`src/rtl/gravacao_pkg.sv`:
```
// Shared types and constants for the gravacao recorder/player slice.
package gravacao_pkg;

  localparam int GRAV_DATA_W = 8;
  localparam int GRAV_ADDR_W = 8;

  typedef enum logic [2:0] {
    IDLE    = 3'd0,
    FETCH   = 3'd1,
    LOAD    = 3'd2,
    PRESENT = 3'd3,
    PACE    = 3'd4
  } player_state_t;

endpackage

```
`src/rtl/gravacao_if.sv`:
```
// Sample-memory read port plus valid/ready playback stream of the player.
interface gravacao_if
  import gravacao_pkg::*;
#(
  parameter int ADDR_W = GRAV_ADDR_W,
  parameter int DATA_W = GRAV_DATA_W
) ();

  logic              mem_rd;
  logic [ADDR_W-1:0] mem_addr;
  logic [DATA_W-1:0] mem_data;
  logic [DATA_W-1:0] out_data;
  logic              out_valid;
  logic              out_ready;

  modport master (
    output mem_rd, mem_addr, out_data, out_valid,
    input  mem_data, out_ready
  );

  modport slave (
    input  mem_rd, mem_addr, out_data, out_valid,
    output mem_data, out_ready
  );

endinterface

```
`src/rtl/gravacao_pace_counter.sv`:
```
// Loadable down-counter pacing the gap between an accepted byte and the next fetch.
module gravacao_pace_counter
  import gravacao_pkg::*;
#(
  parameter int W = 8
) (
  input  logic         clk,
  input  logic         rst,
  input  logic         load,
  input  logic         en,
  input  logic [W-1:0] value,
  output logic         zero
);

  logic [W-1:0] count_r;

  // Remaining pace cycles, including the current one.
  always_ff @(posedge clk) begin
    if (rst) begin
      count_r <= {W{1'b0}};
    end else if (load) begin
      count_r <= value;
    end else if (en && (count_r != {W{1'b0}})) begin
      count_r <= count_r - W'(1);
    end else begin
      count_r <= count_r;
    end
  end

  // High in the last pace cycle: the count reaches 0 at the coming edge.
  assign zero = (count_r <= W'(1));

endmodule

```
`src/rtl/gravacao_player.sv`:
```
// Playback reader: streams LENGTH bytes from sample memory address 0 upward.
// Optional PLAYER_LOOP_EN: a latched loop=1 repeats the pass until stop/rst.
module gravacao_player
  import gravacao_pkg::*;
#(
  parameter int ADDR_W     = GRAV_ADDR_W,
  parameter int DATA_W     = GRAV_DATA_W,
  parameter int RATE_DIV_W = 8
) (
  input  logic                  clk,
  input  logic                  rst,
  input  logic                  start,
  input  logic                  stop,
  input  logic [ADDR_W-1:0]     length,
  input  logic [RATE_DIV_W-1:0] rate_div,
  input  logic                  loop,
  gravacao_if.master            bus,
  output logic                  busy,
  output logic                  done
);

`ifdef PLAYER_LOOP_EN
  localparam logic LOOP_EN = 1'b1;
`else
  localparam logic LOOP_EN = 1'b0;
`endif

  player_state_t         state_r, state_nxt_s;
  logic [ADDR_W-1:0]     idx_r, idx_nxt_s, len_r;
  logic [RATE_DIV_W-1:0] rate_r;
  logic                  loop_r;
  logic                  latch_s, done_nxt_s, pace_load_s, pace_zero_s;
  logic                  handshake_s, last_s, repeat_s;
  logic                  mem_rd_r, out_valid_r, done_r;
  logic [ADDR_W-1:0]     mem_addr_r;
  logic [DATA_W-1:0]     out_data_r;

  assign handshake_s = out_valid_r & bus.out_ready;
  assign last_s      = (idx_r == (len_r - ADDR_W'(1)));
  assign repeat_s    = loop_r & LOOP_EN;

  gravacao_pace_counter #(.W(RATE_DIV_W)) u_pace (
    .clk  (clk),
    .rst  (rst),
    .load (pace_load_s),
    .en   (state_r == PACE),
    .value(rate_r),
    .zero (pace_zero_s)
  );

  // Next-state and per-transition control decode; stop overrides everything.
  always_comb begin
    state_nxt_s = state_r;
    idx_nxt_s   = idx_r;
    latch_s     = 1'b0;
    done_nxt_s  = 1'b0;
    pace_load_s = 1'b0;
    if (stop) begin
      state_nxt_s = IDLE;
    end else begin
      case (state_r)
        IDLE: begin
          if (start) begin
            if (length != {ADDR_W{1'b0}}) begin
              state_nxt_s = FETCH;
              latch_s     = 1'b1;
              idx_nxt_s   = {ADDR_W{1'b0}};
            end else begin
              done_nxt_s = 1'b1;
            end
          end else begin
            state_nxt_s = IDLE;
          end
        end
        FETCH:   state_nxt_s = LOAD;
        LOAD:    state_nxt_s = PRESENT;
        PRESENT: begin
          if (handshake_s) begin
            done_nxt_s = last_s;
            if (last_s && !repeat_s) begin
              state_nxt_s = IDLE;
            end else begin
              idx_nxt_s = last_s ? {ADDR_W{1'b0}} : (idx_r + ADDR_W'(1));
              if (rate_r != {RATE_DIV_W{1'b0}}) begin
                state_nxt_s = PACE;
                pace_load_s = 1'b1;
              end else begin
                state_nxt_s = FETCH;
              end
            end
          end else begin
            state_nxt_s = PRESENT;
          end
        end
        PACE: begin
          if (pace_zero_s) begin
            state_nxt_s = FETCH;
          end else begin
            state_nxt_s = PACE;
          end
        end
        default: state_nxt_s = IDLE;
      endcase
    end
  end

  // State, byte index and start-time configuration.
  always_ff @(posedge clk) begin
    if (rst) begin
      state_r <= IDLE;
      idx_r   <= {ADDR_W{1'b0}};
      len_r   <= {ADDR_W{1'b0}};
      rate_r  <= {RATE_DIV_W{1'b0}};
      loop_r  <= 1'b0;
    end else begin
      state_r <= state_nxt_s;
      idx_r   <= idx_nxt_s;
      if (latch_s) begin
        len_r  <= length;
        rate_r <= rate_div;
        loop_r <= loop;
      end
    end
  end

  // Registered outputs, decoded from the state being entered.
  always_ff @(posedge clk) begin
    if (rst) begin
      mem_rd_r    <= 1'b0;
      mem_addr_r  <= {ADDR_W{1'b0}};
      out_data_r  <= {DATA_W{1'b0}};
      out_valid_r <= 1'b0;
      done_r      <= 1'b0;
    end else begin
      mem_rd_r    <= (state_nxt_s == FETCH);
      out_valid_r <= (state_nxt_s == PRESENT);
      done_r      <= done_nxt_s;
      if (state_nxt_s == FETCH) begin
        mem_addr_r <= idx_nxt_s;
      end
      // A read in flight is dropped when stop pulls LOAD back to IDLE.
      if ((state_r == LOAD) && (state_nxt_s == PRESENT)) begin
        out_data_r <= bus.mem_data;
      end
    end
  end

  assign bus.mem_rd    = mem_rd_r;
  assign bus.mem_addr  = mem_addr_r;
  assign bus.out_data  = out_data_r;
  assign bus.out_valid = out_valid_r;
  assign done          = done_r;
  assign busy          = (state_r != IDLE);

endmodule

```
`src/flat_wrapper.sv`:
```
// flat-port wrapper written by rule: the top's interface ports become plain ports
module gravacao_player_flat import gravacao_pkg::*;
#(
  parameter int ADDR_W     = GRAV_ADDR_W,
  parameter int DATA_W     = GRAV_DATA_W,
  parameter int RATE_DIV_W = 8
)
  (clk, rst, start, stop, length, rate_div, loop, busy, done, bus_mem_rd, bus_mem_addr, bus_out_data, bus_out_valid, bus_mem_data, bus_out_ready);
  gravacao_if #(.ADDR_W(ADDR_W), .DATA_W(DATA_W)) bus_i ();
  input  logic clk;
  input  logic rst;
  input  logic start;
  input  logic stop;
  input  logic [ADDR_W-1:0] length;
  input  logic [RATE_DIV_W-1:0] rate_div;
  input  logic loop;
  output logic busy;
  output logic done;
  output wire logic [$bits(bus_i.mem_rd)-1:0] bus_mem_rd;
  output wire logic [$bits(bus_i.mem_addr)-1:0] bus_mem_addr;
  output wire logic [$bits(bus_i.out_data)-1:0] bus_out_data;
  output wire logic [$bits(bus_i.out_valid)-1:0] bus_out_valid;
  input wire logic [$bits(bus_i.mem_data)-1:0] bus_mem_data;
  input wire logic [$bits(bus_i.out_ready)-1:0] bus_out_ready;
  assign bus_mem_rd = bus_i.mem_rd;
  assign bus_mem_addr = bus_i.mem_addr;
  assign bus_out_data = bus_i.out_data;
  assign bus_out_valid = bus_i.out_valid;
  assign bus_i.mem_data = bus_mem_data;
  assign bus_i.out_ready = bus_out_ready;
  gravacao_player #(.ADDR_W(ADDR_W), .DATA_W(DATA_W), .RATE_DIV_W(RATE_DIV_W)) u_core (.clk(clk), .rst(rst), .start(start), .stop(stop), .length(length), .rate_div(rate_div), .loop(loop), .bus(bus_i), .busy(busy), .done(done));
endmodule
```
`config.mk`:
```
export PLATFORM = asap7
export DESIGN_NAME = gravacao_player_flat
export DESIGN_NICKNAME = d
export VERILOG_FILES = /design/src/rtl/gravacao_pkg.sv /design/src/rtl/gravacao_if.sv /design/src/rtl/gravacao_pace_counter.sv /design/src/rtl/gravacao_player.sv /design/src/flat_wrapper.sv
export SDC_FILE = /design/constraint.sdc
export NUM_CORES = 1
export LEC_CHECK = 0
export ABC_AREA = 1
export BUFFER_PORTS_ARGS = -buffer_cell BUFx2_ASAP7_75t_R
export CORE_MARGIN = 1
export CORE_UTILIZATION = 35
export CORNER = TC
export DETAILED_ROUTE_END_ITERATION = 6
export PLACE_DENSITY = 0.57
export SLEW_MARGIN = 20
export SYNTH_ARGS = -nofsm -noshare
export SYNTH_HDL_FRONTEND = slang
export SYNTH_SLANG_ARGS = --single-unit
export TNS_END_PERCENT = 5
```
`constraint.sdc`:
```
# times in ps, capacitances in fF
create_clock -name clk -period 500 [get_ports clk]
set_clock_uncertainty 20 [all_clocks]
set_input_delay 50 -clock clk [delete_from_list [all_inputs] [get_ports clk]]
set_output_delay 50 -clock clk [all_outputs]
set_load 10 [all_outputs]
```
**Word-level counts from Yosys, hierarchy flattened**

Cells that the tools add are included.

- Add/subtract/negate cells: 3
- $lt $le $gt $ge: 1
- Equality and inequality tests: 7
- Multiplexer cells: 29
- Bitwise gates (word level): 1
- Reduce and logical (&&, ||, !) cells: 9

Operator list:

| kind | count |
|---|---|
| 8-bit 2-to-1 mux | 7 |
| 8-bit nonzero test | 3 |
| 3-bit 2-to-1 mux | 7 |
| 8-bit case mux with 2 select lines | 1 |
| 8-bit by 1-bit subtractor with 8-bit output (second input constant) | 2 |
| 3-bit case mux with 5 select lines | 1 |
| 1-bit 2-to-1 mux | 12 |
| 3-bit by 2-bit equality test with 1-bit output (second input constant) | 3 |
| 8-bit by 1-bit adder with 8-bit output (second input constant) | 1 |
| 8-bit equality test | 1 |
| 8-bit by 1-bit <= comparator with 1-bit output (second input constant) | 1 |
| 3-bit by 1-bit equality test with 1-bit output (second input constant) | 2 |
| 3-bit equality test (second input constant) | 1 |
| 3-bit zero test | 1 |
| 3-bit nonzero test | 1 |
| 1-bit logical AND | 2 |
| 1-bit case mux with 2 select lines | 1 |
| 2-bit nonzero test | 1 |
| 2-bit OR reduction | 1 |
| 1-bit bitwise AND | 1 |

- Register bits: 54
- Output and inout port bits: 20

**Longest topological paths before layout**

Gate-level depths: netlist (run 1).

- Depth in word-level cells: 8
- Depth in mapped cells: 15

**By module**

Synthesis (run 1) repeated with hierarchy kept, for this count alone.

- Cells, all modules: 405
- Area total of the unflattened synthesis: 48.333 sq um

By module, submodules not included:

| module | times used | cells an instance | area each (sq um) |
|---|---|---|---|
| gravacao_player | 1 | 325 | 38.724 |
| gravacao_pace_counter | 1 | 80 | 9.608 |

**Worst setup path before layout (run 1)**

OpenSTA, ideal clock, no wires.

- Path kind: register -> register
- Start: reg u_core.len_r[3]
- End: reg u_core.mem_addr_r[0] (netlist: u_core.bus.mem_addr[0])
- Setup time: 20.3 ps
- Data arrival time: 349.7 ps
- Data required time: 459.7 ps
- Path slack: 110.0 ps
- Stages on the path, launching flop included: 15
- Path buffers: 0
- Path through: DFFHQNx1 NAND2x2 NOR2x2 NAND2x2 OAI21x1 INVx1 NAND2x1 OAI21x1 OAI21x1 AOI21x1 OAI21x1 NOR2x2 INVx6 NOR2x1 NOR2x1

- Cells in the longest elaborated chain, start to end: 7
- Elaborated cells between the ends (all ways): 11
- Those cells by class: add/sub (1); eq/ne (2); mux (8)

RTL lines:

| what | line | source |
|---|---|---|
| start: declaration | gravacao_player.sv:29 | `logic [ADDR_W-1:0] idx_r, idx_nxt_s, len_r;` |
| start signal: assignment | gravacao_player.sv:112 | `len_r <= {ADDR_W{1'b0}};` |
| start signal: assignment | gravacao_player.sv:119 | `len_r <= length;` |
| 8-bit by 1-bit subtractor with 8-bit output * | gravacao_player.sv:39 | `assign last_s = (idx_r == (len_r - ADDR_W'(1)));` |
| 8-bit equality test * | gravacao_player.sv:39 |  |
| 3-bit 2-to-1 mux | gravacao_player.sv:80 | `if (last_s && !repeat_s) begin` |
| 3-bit 2-to-1 mux | gravacao_player.sv:78 | `if (handshake_s) begin` |
| 3-bit case mux with 5 select lines | gravacao_player.sv:61 | `case (state_r)` |
| 3-bit 2-to-1 mux | gravacao_player.sv:58 | `if (stop) begin` |
| 3-bit by 1-bit equality test with 1-bit output | gravacao_player.sv:138 | `if (state_nxt_s == FETCH) begin` |
| end signal: assignment | gravacao_player.sv:130 | `mem_addr_r <= {ADDR_W{1'b0}};` |
| end signal: assignment | gravacao_player.sv:139 | `mem_addr_r <= idx_nxt_s;` |
| end: declaration | gravacao_player.sv:35 | `logic [ADDR_W-1:0] mem_addr_r;` |

Every way passes the cells marked *; elsewhere a longest branch is shown, timed or not.
A chain may end at the register's enable or synchronous reset.

**Final worst setup path (run 1)**

- Start: reg u_core.len_r[1]
- End: reg u_core.u_pace.count_r[2]

- Cells in the longest elaborated chain, start to end: 7
- Elaborated cells between the ends (all ways): 8
- Those cells by class: add/sub (1); eq/ne (1); mux (5); reduce/logical (1)

RTL lines:

| what | line | source |
|---|---|---|
| 8-bit by 1-bit subtractor with 8-bit output * | gravacao_player.sv:39 |  |
| 8-bit equality test * | gravacao_player.sv:39 |  |
| 1-bit 2-to-1 mux * | gravacao_player.sv:80 |  |
| 1-bit 2-to-1 mux * | gravacao_player.sv:78 |  |
| 1-bit 2-to-1 mux * | gravacao_player.sv:61 |  |
| 1-bit 2-to-1 mux * | gravacao_player.sv:58 |  |
| 8-bit 2-to-1 mux or 2-bit nonzero test (tied branches) | -- |  |
| end signal: assignment | gravacao_pace_counter.sv:20 | `count_r <= {W{1'b0}};` |
| end signal: assignment | gravacao_pace_counter.sv:22 | `count_r <= value;` |
| end signal: assignment | gravacao_pace_counter.sv:24 | `count_r <= count_r - W'(1);` |
| end: declaration | gravacao_pace_counter.sv:15 | `logic [W-1:0] count_r;` |

Marked as above.

==> flow_summary.json, run 1 <==
{
  "setup-violations-final": 0,
  "nets": 482,
  "grt_pass1_wl_um": 1470,
  "final_area_um2": 55.0,
  "stdcell_count": 537,
  "ant_nets": 0,
  "synth_compound_area_share_pct": 23.7,
  "ys_ff_latch": 54,
  "worstPathCellList": "NAND2x2 > NOR2x2 > NAND2x2 > OAI21x1 > INVx1 > NAND2x1 > NAND2x2 > NOR2x2 > AOI21x1 > AND3x4 > NAND2x2 > INVx4 > AOI211x1 > NOR2x1",
  "hp-class": "in -> reg",
  "clk_latency_ps": 61,
  "firstDrtPassIters": 4,
  "cts_made_buffers": 5,
  "tightestPinTransition_ps": 147,
  "fp.dieW_um": 13.7,
  "portBuffers": 48,
  "cts_tree": "done",
  "cts_buffer_depth": 2,
  "clock_sink_count": 54,
  "hold_violations": 0,
  "drt-initial-drc-count": 33,
  "synth_top_cells_by_area": "DFFHQNx1 33%, OAI21x1 8.3%, NAND2x1 7.5%",
  "crit_path_start_kind": "flop",
  "postPlaceCellArea_um2": 52.6,
  "synth-xor-area-share_pct": 1.68,
  "crit_arrival_ps": 471,
  "grt_util_all_layers_pct": 6.15,
  "multi_input_area_um2": 27.7,
  "yosys_warnings": 1,
  "root_buffer": "BUFx4",
  "synth_comb_area_leader": "simple AND/OR/NAND/NOR gates",
  "ys.flop_type": "DFFHQNx1",
  "routabilityCongestion": 0.518,
  "routed_wl_um": 867,
  "crit_type": "reg -> reg",
  "drc": 0,
  "syn_inst": 390,
  "period_share_pct": 88.7,
  "ir_drop_v": 0.00170,
  "path_max_fanout": 8,
  "ios": 50,
  "synthTopCellsByCount": "54 x DFFHQNx1, 54 x INVx1, 41 x NAND2x1",
  "synth.distinct_cells": 34,
  "syn_avg_cell_area_um2": 0.122,
  "area_delta_synth_final_pct": 15.6,
  "yosys.area.top_type_share_pct": 33.1,
  "nFillCells": 700,
  "ctsHoldBuffers": 18,
  "worst_ep_required_time_ps": 528,
  "p_leak_uw": 0.0485,
  "max_cap_violations": 0,
  "slew_headroom_pct": 54.2,
  "critPathCaptureType": "flop",
  "initial_core_util_pct": 36.2,
  "slowest_delay_ps": 89,
  "slowest_stage": "DFFHQNx1",
  "clk_pin_slew_ps": 32,
  "drive_gt1_share_pct": 33.3,
  "crit_path_frequent_cell": "NAND2x2",
  "coreArea_um2": 132,
  "yosysTopAreaCell": "DFFHQNx1",
  "die_h_um": 13.7,
  "placementRows": 42,
  "grt_max_degree": 26,
  "fin_crit_ps": 443,
  "grt_pass1_vias": 3364,
  "die-area_um2": 187,
  "power_per_cell_area_nw_per_um2": 5130,
  "maxSlewViolCount": 0,
  "netlist_area_um2": 47.6,
  "h-tree-depth": 2,
  "wl_per_cell_um": 1.61,
  "gr-total-overflow": 0,
  "async_flop_share_pct": 0,
  "ys_seq_area_share_pct": 33.1,
  "fmax_mhz": 2260,
  "tns_ps": 0,
  "dp_cells": 511,
  "dp_hpwl_um": 688,
  "yosys.area_share.simple_pct": 32.9,
  "cts_resized": 0,
  "rsz0062_at_grt": "no",
  "outcome": "finished, final reports clean",
  "viasPerCell": 6.20,
  "regArea_um2": 15.7,
  "synth.net_count": 420,
  "detailroute.via_count": 3330,
  "synth_fa_ha_area_share_pct": 0,
  "postCtsSetupRepairBufs": 0,
  "diodes": 0
}
## layer usage
layer	track usage, %	routed length, µm	part of all wire, %	vias to the layer above
M4	1.78	42	4.8	40
M1	-	-	-	1406
M7	0	0	0	-
M6	0	0	0	0
M5	2.57	40	4.6	0
M2	12.5	344	40	1780
M3	13.0	439	51	104
## critical path, delay by kind of cell, from the launching register on
| kind | cells | cell delay (ps) |
|---|---|---|
| buf+inv | 2 | 30 |
| simple gates | 9 | 222 |
| compound gates | 3 | 63 |
| flops | 1 | 88 |
## state kept, by name, indices dropped and copies added, names as in the netlist, 3 cells and up
register	count
u_core.u_pace.count_r	8
u_core.bus.out_data	8
u_core.bus.mem_addr	8
u_core.idx_r	8
u_core.rate_r	8
u_core.len_r	8
u_core.state_r	3
## metrics by stage
step                      setup WS, ps  utilization [%]  total power (µW)  hold WS, ps
after floorplan                    110                -               193         29.0
after global placement            59.5             40.0               202         48.9
after detailed placement          54.6             40.0               202         50.5
after CTS                         54.0             41.8               285         11.7
after global routing              32.3             41.8               291         9.89
final                             56.7             41.8               282         14.3
## layout make-up
cell class	instances	area share [%]
Tap cell	84	4.45
Timing Repair Buffer	71	9.54
Inverter	59	5.01
Clock inverter	1	0.132
Clock buffer	7	1.85
Sequential cell	54	28.6
Multi-Input combinational cell	261	50.4
## cell usage in the layout (no fill, tap or decap), drive strengths merged
master and instances:
DFFHQN 54, AOI21 16, OAI22 1, AND2 20, XOR2 2, AND5 1, NOR3 9, AO21 11
OAI21 34, OR4 3, AO32 1, NOR2 40, OR3 12, AOI211 5, AND4 1, NAND2 46
NAND3 5, BUF 78, XNOR2 3, OA211 26, OR2 2, AND3 20, INV 60, OA21 3
## report_power, final
group          internal [µW]  switching (µW)  total [µW]
clock network           40.9            42.8        83.7
registers                133            4.50         137
logic                   23.6            37.7        61.3
total                    197            85.0         282
## kinds of logic after synthesis
kind of cell / count (synthesis)
xor gates and xnor gates: 5
DFF: 54
and+or+nand+nor: 159
AOI/OAI and AO/OA: 97
buffers and inverters: 75
## worst paths after layout
check,start,to,slack (ps),cells past startpoint
setup / recovery,u_core.len_r[1]$_SDFFE_PP0P_,u_core.u_pace.count_r[2]$_SDFFE_PP0P_,57,14
hold / removal,rst,u_core.u_pace.count_r[4]$_SDFFE_PP0P_,14,3
hold reg to reg,u_core.bus.mem_addr[3]$_SDFFE_PP0P_,u_core.bus.mem_addr[3]$_SDFFE_PP0P_,49,3
setup reg to reg,u_core.len_r[1]$_SDFFE_PP0P_,u_core.u_pace.count_r[2]$_SDFFE_PP0P_,57,14
Power figures use the tool's default switching activity.
==> run 2: changes to the inputs <==
PLACE_DENSITY = 0.59   (was 0.57)
clock period = 360 ps   (was 500 ps; I/O delays follow)
==> run 2 against run 1 <==
  * The run now ends with negative setup slack unresolved
  * Worst hold slack got worse by 12 ps
  * Die area did not move
  * Total power rose by 38%
  * Clock-buffer cell count fell by 2
  * Non-clock buffer count rose by 60
  * Critical path depth did not move
  * Critical endpoint is now u_core.bus.mem_addr[7]$_SDFFE_PP0P_
  * Largest cell class unchanged
  * Largest power group unchanged
==> flow_summary.json, run 2 (same netlist as run 1, synthesis figures left out) <==
{
  "h-tree-depth": 2,
  "cts_buffer_depth": 2,
  "dp_hpwl_um": 707,
  "ios": 50,
  "viasPerCell": 6.07,
  "layout_common_cells": "92 x BUFx2, 54 x DFFHQNx1, 53 x INVx1",
  "worst_ep_required_time_ps": 390,
  "final_common_cell": "BUFx2",
  "crit_type": "reg -> reg",
  "period_share_pct": 104,
  "finish.utilization_pct": 45.6,
  "outcome": "finished with violations",
  "maxSlewViolCount": 0,
  "nets": 542,
  "hp-class": "in -> reg",
  "ir_drop_v": 0.00190,
  "dp_cells": 543,
  "wl_per_cell_um": 1.54,
  "routed_wl_um": 917,
  "fp.dieW_um": 13.7,
  "cts_made_buffers": 5,
  "fmax_mhz": 2670,
  "grt_max_degree": 42,
  "die-area_um2": 187,
  "rsz0062_at_grt": "yes",
  "fin_crit_ps": 374,
  "max_cap_violations": 0,
  "pre_cts_slack_ps": -14.3,
  "clk_latency_ps": 62,
  "hold_violations": 0,
  "drive_gt1_share_pct": 41.3,
  "stdcell_count": 597,
  "cts_tree": "done",
  "slew_headroom_pct": 67.1,
  "power_per_cell_area_nw_per_um2": 6480,
  "portBuffers": 48,
  "diodes": 0,
  "crit_path_start_kind": "flop",
  "crit_arrival_ps": 404,
  "initial_core_util_pct": 36.2,
  "violations": "negative setup slack",
  "grt_pass1_wl_um": 1520,
  "area_delta_synth_final_pct": 26.2,
  "detailroute.via_count": 3622,
  "gr-total-overflow": 0,
  "grt_pass1_vias": 3634,
  "drc": 0,
  "p_leak_uw": 0.0560,
  "die_h_um": 13.7,
  "firstDrtPassIters": 2,
  "path_max_fanout": 5,
  "critPathCaptureType": "flop",
  "root_buffer": "BUFx4",
  "placementRows": 42,
  "grt_util_all_layers_pct": 6.42,
  "tightestPinTransition_ps": 105,
  "finalWorstSetupSlack_ps": -13.9,
  "routabilityCongestion": 0.508,
  "coreArea_um2": 132,
  "setup-violations-final": 20,
  "clk_pin_slew_ps": 33,
  "drt-initial-drc-count": 74,
  "ant_nets": 0,
  "nFillCells": 706,
  "power_uw": 389,
  "clock_sink_count": 54
}
==> run 2: cell types whose count changed in the layout (fill, tap and decap cells not counted), sizes merged <==
cell / previous run / this run
BUF: 78 / 136
CKINVDC: 0 / 1
INV: 60 / 61
==> run 2: where the power goes <==
part | switching (µW) | internal [µW] | leakage (µW)
combinational | 57.4 | 44.2 | 0.0430
sequential | 4.67 | 184 | 0.0120
clock | 66.5 | 32.0 | 0.00105
total | 129 | 261 | 0.0560
==> run 2: layout make-up <==
cell class                 count  area, µm²  area share [%]
clock inverter                 3      0.569           0.947
inverter                      59       2.77            4.61
timing repair buffer         131       10.3            17.1
sequential                    54       15.7            26.2
tap                           84       2.45            4.08
multi-input combinational    261       27.7            46.2
clock buffer                   5      0.510           0.850
==> run 2: repair_timing <==
action,4_1_cts,5_1_grt
hold buffers,40,4
setup buffers,2,0
hold endpoints to repair,32,4
pin swaps,3,2
setup endpoints to repair,19,26
resized for setup,1,0
==> run 2: per-stage QoR <==
stage / hold WS, ps / TNS [ps] / cell area [µm²]
after CTS: 0.00699 / -192 / 59.8
final: 2.82 / -198 / 60.1
after global placement: 50.0 / -169 / 55.6
after floorplan: 15.0 / -362 / 47.6
after global routing: 0.303 / -519 / 60.1
after detailed placement: 50.4 / -193 / 55.6
==> run 2: worst max-delay path: stages, from the launching register on <==
cell and delay [ps]:
DFFHQNx1 67, BUFx3 31, XOR2x2 35, NAND2x1 9, NAND2x1 15, OAI21x1 14
NOR2x1 17, BUFx3 24, AOI21x1 18, BUFx3 26, AOI21x1 19, NOR3x1 17
OAI21x1 22, NOR2x1 14, NOR2x1 11
==> run 2: path summary, 6_finish.rpt <==
| path | start | end | slack [ps] | cells after the start |
|---|---|---|---|---|
| worst max-delay path | u_core.len_r[1]$_SDFFE_PP0P_ | u_core.bus.mem_addr[7]$_SDFFE_PP0P_ | -14 | 14 |
| worst min register to register | u_core.bus.mem_addr[5]$_SDFFE_PP0P_ | u_core.bus.mem_addr[5]$_SDFFE_PP0P_ | 48 | 3 |
| worst max register to register | u_core.len_r[1]$_SDFFE_PP0P_ | u_core.bus.mem_addr[7]$_SDFFE_PP0P_ | -14 | 14 |
| worst min-delay path | bus_mem_data[6] | u_core.bus.out_data[6]$_SDFFE_PP0P_ | 3 | 3 |
==> run 2: layer usage <==
layer / wire length (µm) / GRT usage, % / up-vias
M1: - / - / 1526
M2: 341 / 12.5 / 1947
M3: 489 / 14.3 / 111
M4: 48 / 1.89 / 38
M5: 37 / 2.23 / 0
M6: 0 / 0 / 0
M7: 0 / 0 / -
==> run 3: changes to the inputs <==
CORE_UTILIZATION = 30   (was 35)
PLACE_DENSITY = 0.53   (was 0.59)
==> run 3 against run 2 <==
  * The flow still finishes with violations (negative setup slack)
  * Via count is 0.47% higher
  * First-iteration DRC count is 43% lower
  * Die area is 14% higher
  * Worst hold slack better by 3.3 ps
  * Sequential share of layout area is 0.54 points lower
  * Sequential power hardly changed
  * Critical path type unchanged
  * Largest cell class unchanged
==> flow_summary.json, run 3 (same netlist as run 1, synthesis figures left out) <==
{
  "portBuffers": 48,
  "setup-violations-final": 18,
  "slowest_delay_ps": 67,
  "finalWorstSetupSlack_ps": -13.1,
  "crit_path_frequent_cell": "OAI21x1",
  "clk_pin_slew_ps": 34,
  "cts_made_buffers": 5,
  "routed_wl_um": 955,
  "slew_headroom_pct": 65.0,
  "root_buffer": "BUFx4",
  "die-area_um2": 213,
  "nFillCells": 799,
  "fmax_mhz": 2680,
  "worst_ep_required_time_ps": 391,
  "regArea_um2": 15.7,
  "use_m4_pct": 1.61,
  "fin_crit_ps": 373,
  "nets": 550,
  "die_h_um": 14.6,
  "drt-initial-drc-count": 42,
  "grt_max_degree": 42,
  "pre_cts_slack_ps": -16.8,
  "crit_path_start_kind": "flop",
  "rsz0062_at_grt": "yes",
  "violations": "negative setup slack",
  "fp.dieW_um": 14.6,
  "hold_violations": 0,
  "h-tree-depth": 2,
  "p_leak_uw": 0.0576,
  "cts_buffer_depth": 2,
  "path_buf_inv": 2,
  "use_m3_pct": 12.5,
  "grt_pass1_wl_um": 1570,
  "clk_latency_ps": 63,
  "detailroute.via_count": 3639,
  "power_per_cell_area_nw_per_um2": 6470,
  "tightestPinTransition_ps": 112,
  "ant_nets": 0,
  "wl_per_cell_um": 1.56,
  "viasPerCell": 5.94,
  "drive_gt1_share_pct": 42.6,
  "grt_busiest_layer": "M3",
  "layout_common_cells": "93 x BUFx2, 54 x DFFHQNx1, 53 x INVx1",
  "diodes": 0,
  "multi_input_area_um2": 27.9,
  "dp_hpwl_um": 734,
  "ios": 50,
  "initial_core_util_pct": 30.6,
  "hp-class": "in -> reg",
  "ir_drop_v": 0.00205,
  "clock_sink_count": 54,
  "coreArea_um2": 156,
  "finish.utilization_pct": 39.4,
  "max_cap_violations": 0,
  "worstPathCellList": "BUFx3 > AND2x2 > NAND2x1 > NAND3x1 > NAND2x1 > NOR2x1 > NAND3x1 > OAI21x1 > AOI21x1 > OAI21x1 > NOR2x2 > BUFx6f > OAI21x1 > NOR2x1",
  "period_share_pct": 104,
  "routabilityCongestion": 0.527,
  "crit_arrival_ps": 404,
  "final_common_cell": "BUFx2",
  "grt_util_m2_pct": 11.7,
  "placementRows": 46,
  "cpLargestDelayFamily": "simple AND/OR/NAND/NOR gates",
  "critPathCaptureType": "flop",
  "drc": 0,
  "outcome": "finished with violations",
  "path_max_fanout": 5,
  "firstDrtPassIters": 3,
  "area_delta_synth_final_pct": 28.8,
  "maxSlewViolCount": 0,
  "slowest_stage": "DFFHQNx1",
  "gr-total-overflow": 0,
  "grt_util_all_layers_pct": 5.75,
  "cts_tree": "done",
  "grt_pass1_vias": 3578,
  "crit_type": "reg -> reg"
}
run 3: cell count changes in the layout (fill, tap and decap cells not counted), sizes merged:
cell,previous run,this run
BUF,136,144
run 3: layout make-up:
class / instances / share of cell area, %
Multi-Input combinational cell: 261 / 45.6
Sequential cell: 54 / 25.7
Timing Repair Buffer: 139 / 18.1
Inverter: 59 / 4.52
Tap cell: 92 / 4.38
Clock inverter: 3 / 0.927
Clock buffer: 5 / 0.832
run 3: worst register-to-register path, stage delays in order (launching register included):
cell and delay, ps:
DFFHQNx1 67, BUFx3 31, AND2x2 26, NAND2x1 16
NAND3x1 13, NAND2x1 16, NOR2x1 18, NAND3x1 21
OAI21x1 13, AOI21x1 18, OAI21x1 19, NOR2x2 29
BUFx6f 28, OAI21x1 11, NOR2x1 15
run 3: what timing repair did:
item,in CTS,in global routing
gates resized for setup,2,3
hold buffers,39,6
setup buffers,4,1
hold endpoints to repair,31,6
pin swaps,14,6
setup endpoints to repair,24,26
run 3: per-stage QoR:
stage	instance area (µm²)	hold slack (ps)	std cells	TNS (ps)	power [µW]
2_1_floorplan	47.6	15.0	390	-362	269
3_3_place_gp	56.2	48.9	555	-178	292
3_5_place_dp	56.2	48.9	555	-201	292
4_1_cts	60.5	0.000652	606	-150	397
5_1_grt	61.3	5.66	613	-438	410
6_report	61.3	6.09	613	-122	397
run 3: path summary, 6_finish.rpt:
path	from	end	slack, ps	cells past startpoint
max reg2reg	u_core.len_r[0]$_SDFFE_PP0P_	u_core.bus.mem_addr[2]$_SDFFE_PP0P_	-13	14
min reg2reg	u_core.bus.mem_addr[5]$_SDFFE_PP0P_	u_core.bus.mem_addr[5]$_SDFFE_PP0P_	47	3
max	u_core.len_r[0]$_SDFFE_PP0P_	u_core.bus.mem_addr[2]$_SDFFE_PP0P_	-13	14
min	start	u_core.done$_SDFF_PP0_	6	4
run 3: power by group:
group	leakage [µW]	internal (µW)	switching [µW]
logic	0.0446	48.2	58.9
registers	0.0120	184	4.55
clock network	0.00105	32.0	68.6
run 3: layer usage:
layer | part of all wire, % | wire (µm)
M2 | 39 | 375
M3 | 52 | 494
M4 | 5.3 | 51
M5 | 3.6 | 34
M6 | 0 | 0
M7 | 0 | 0
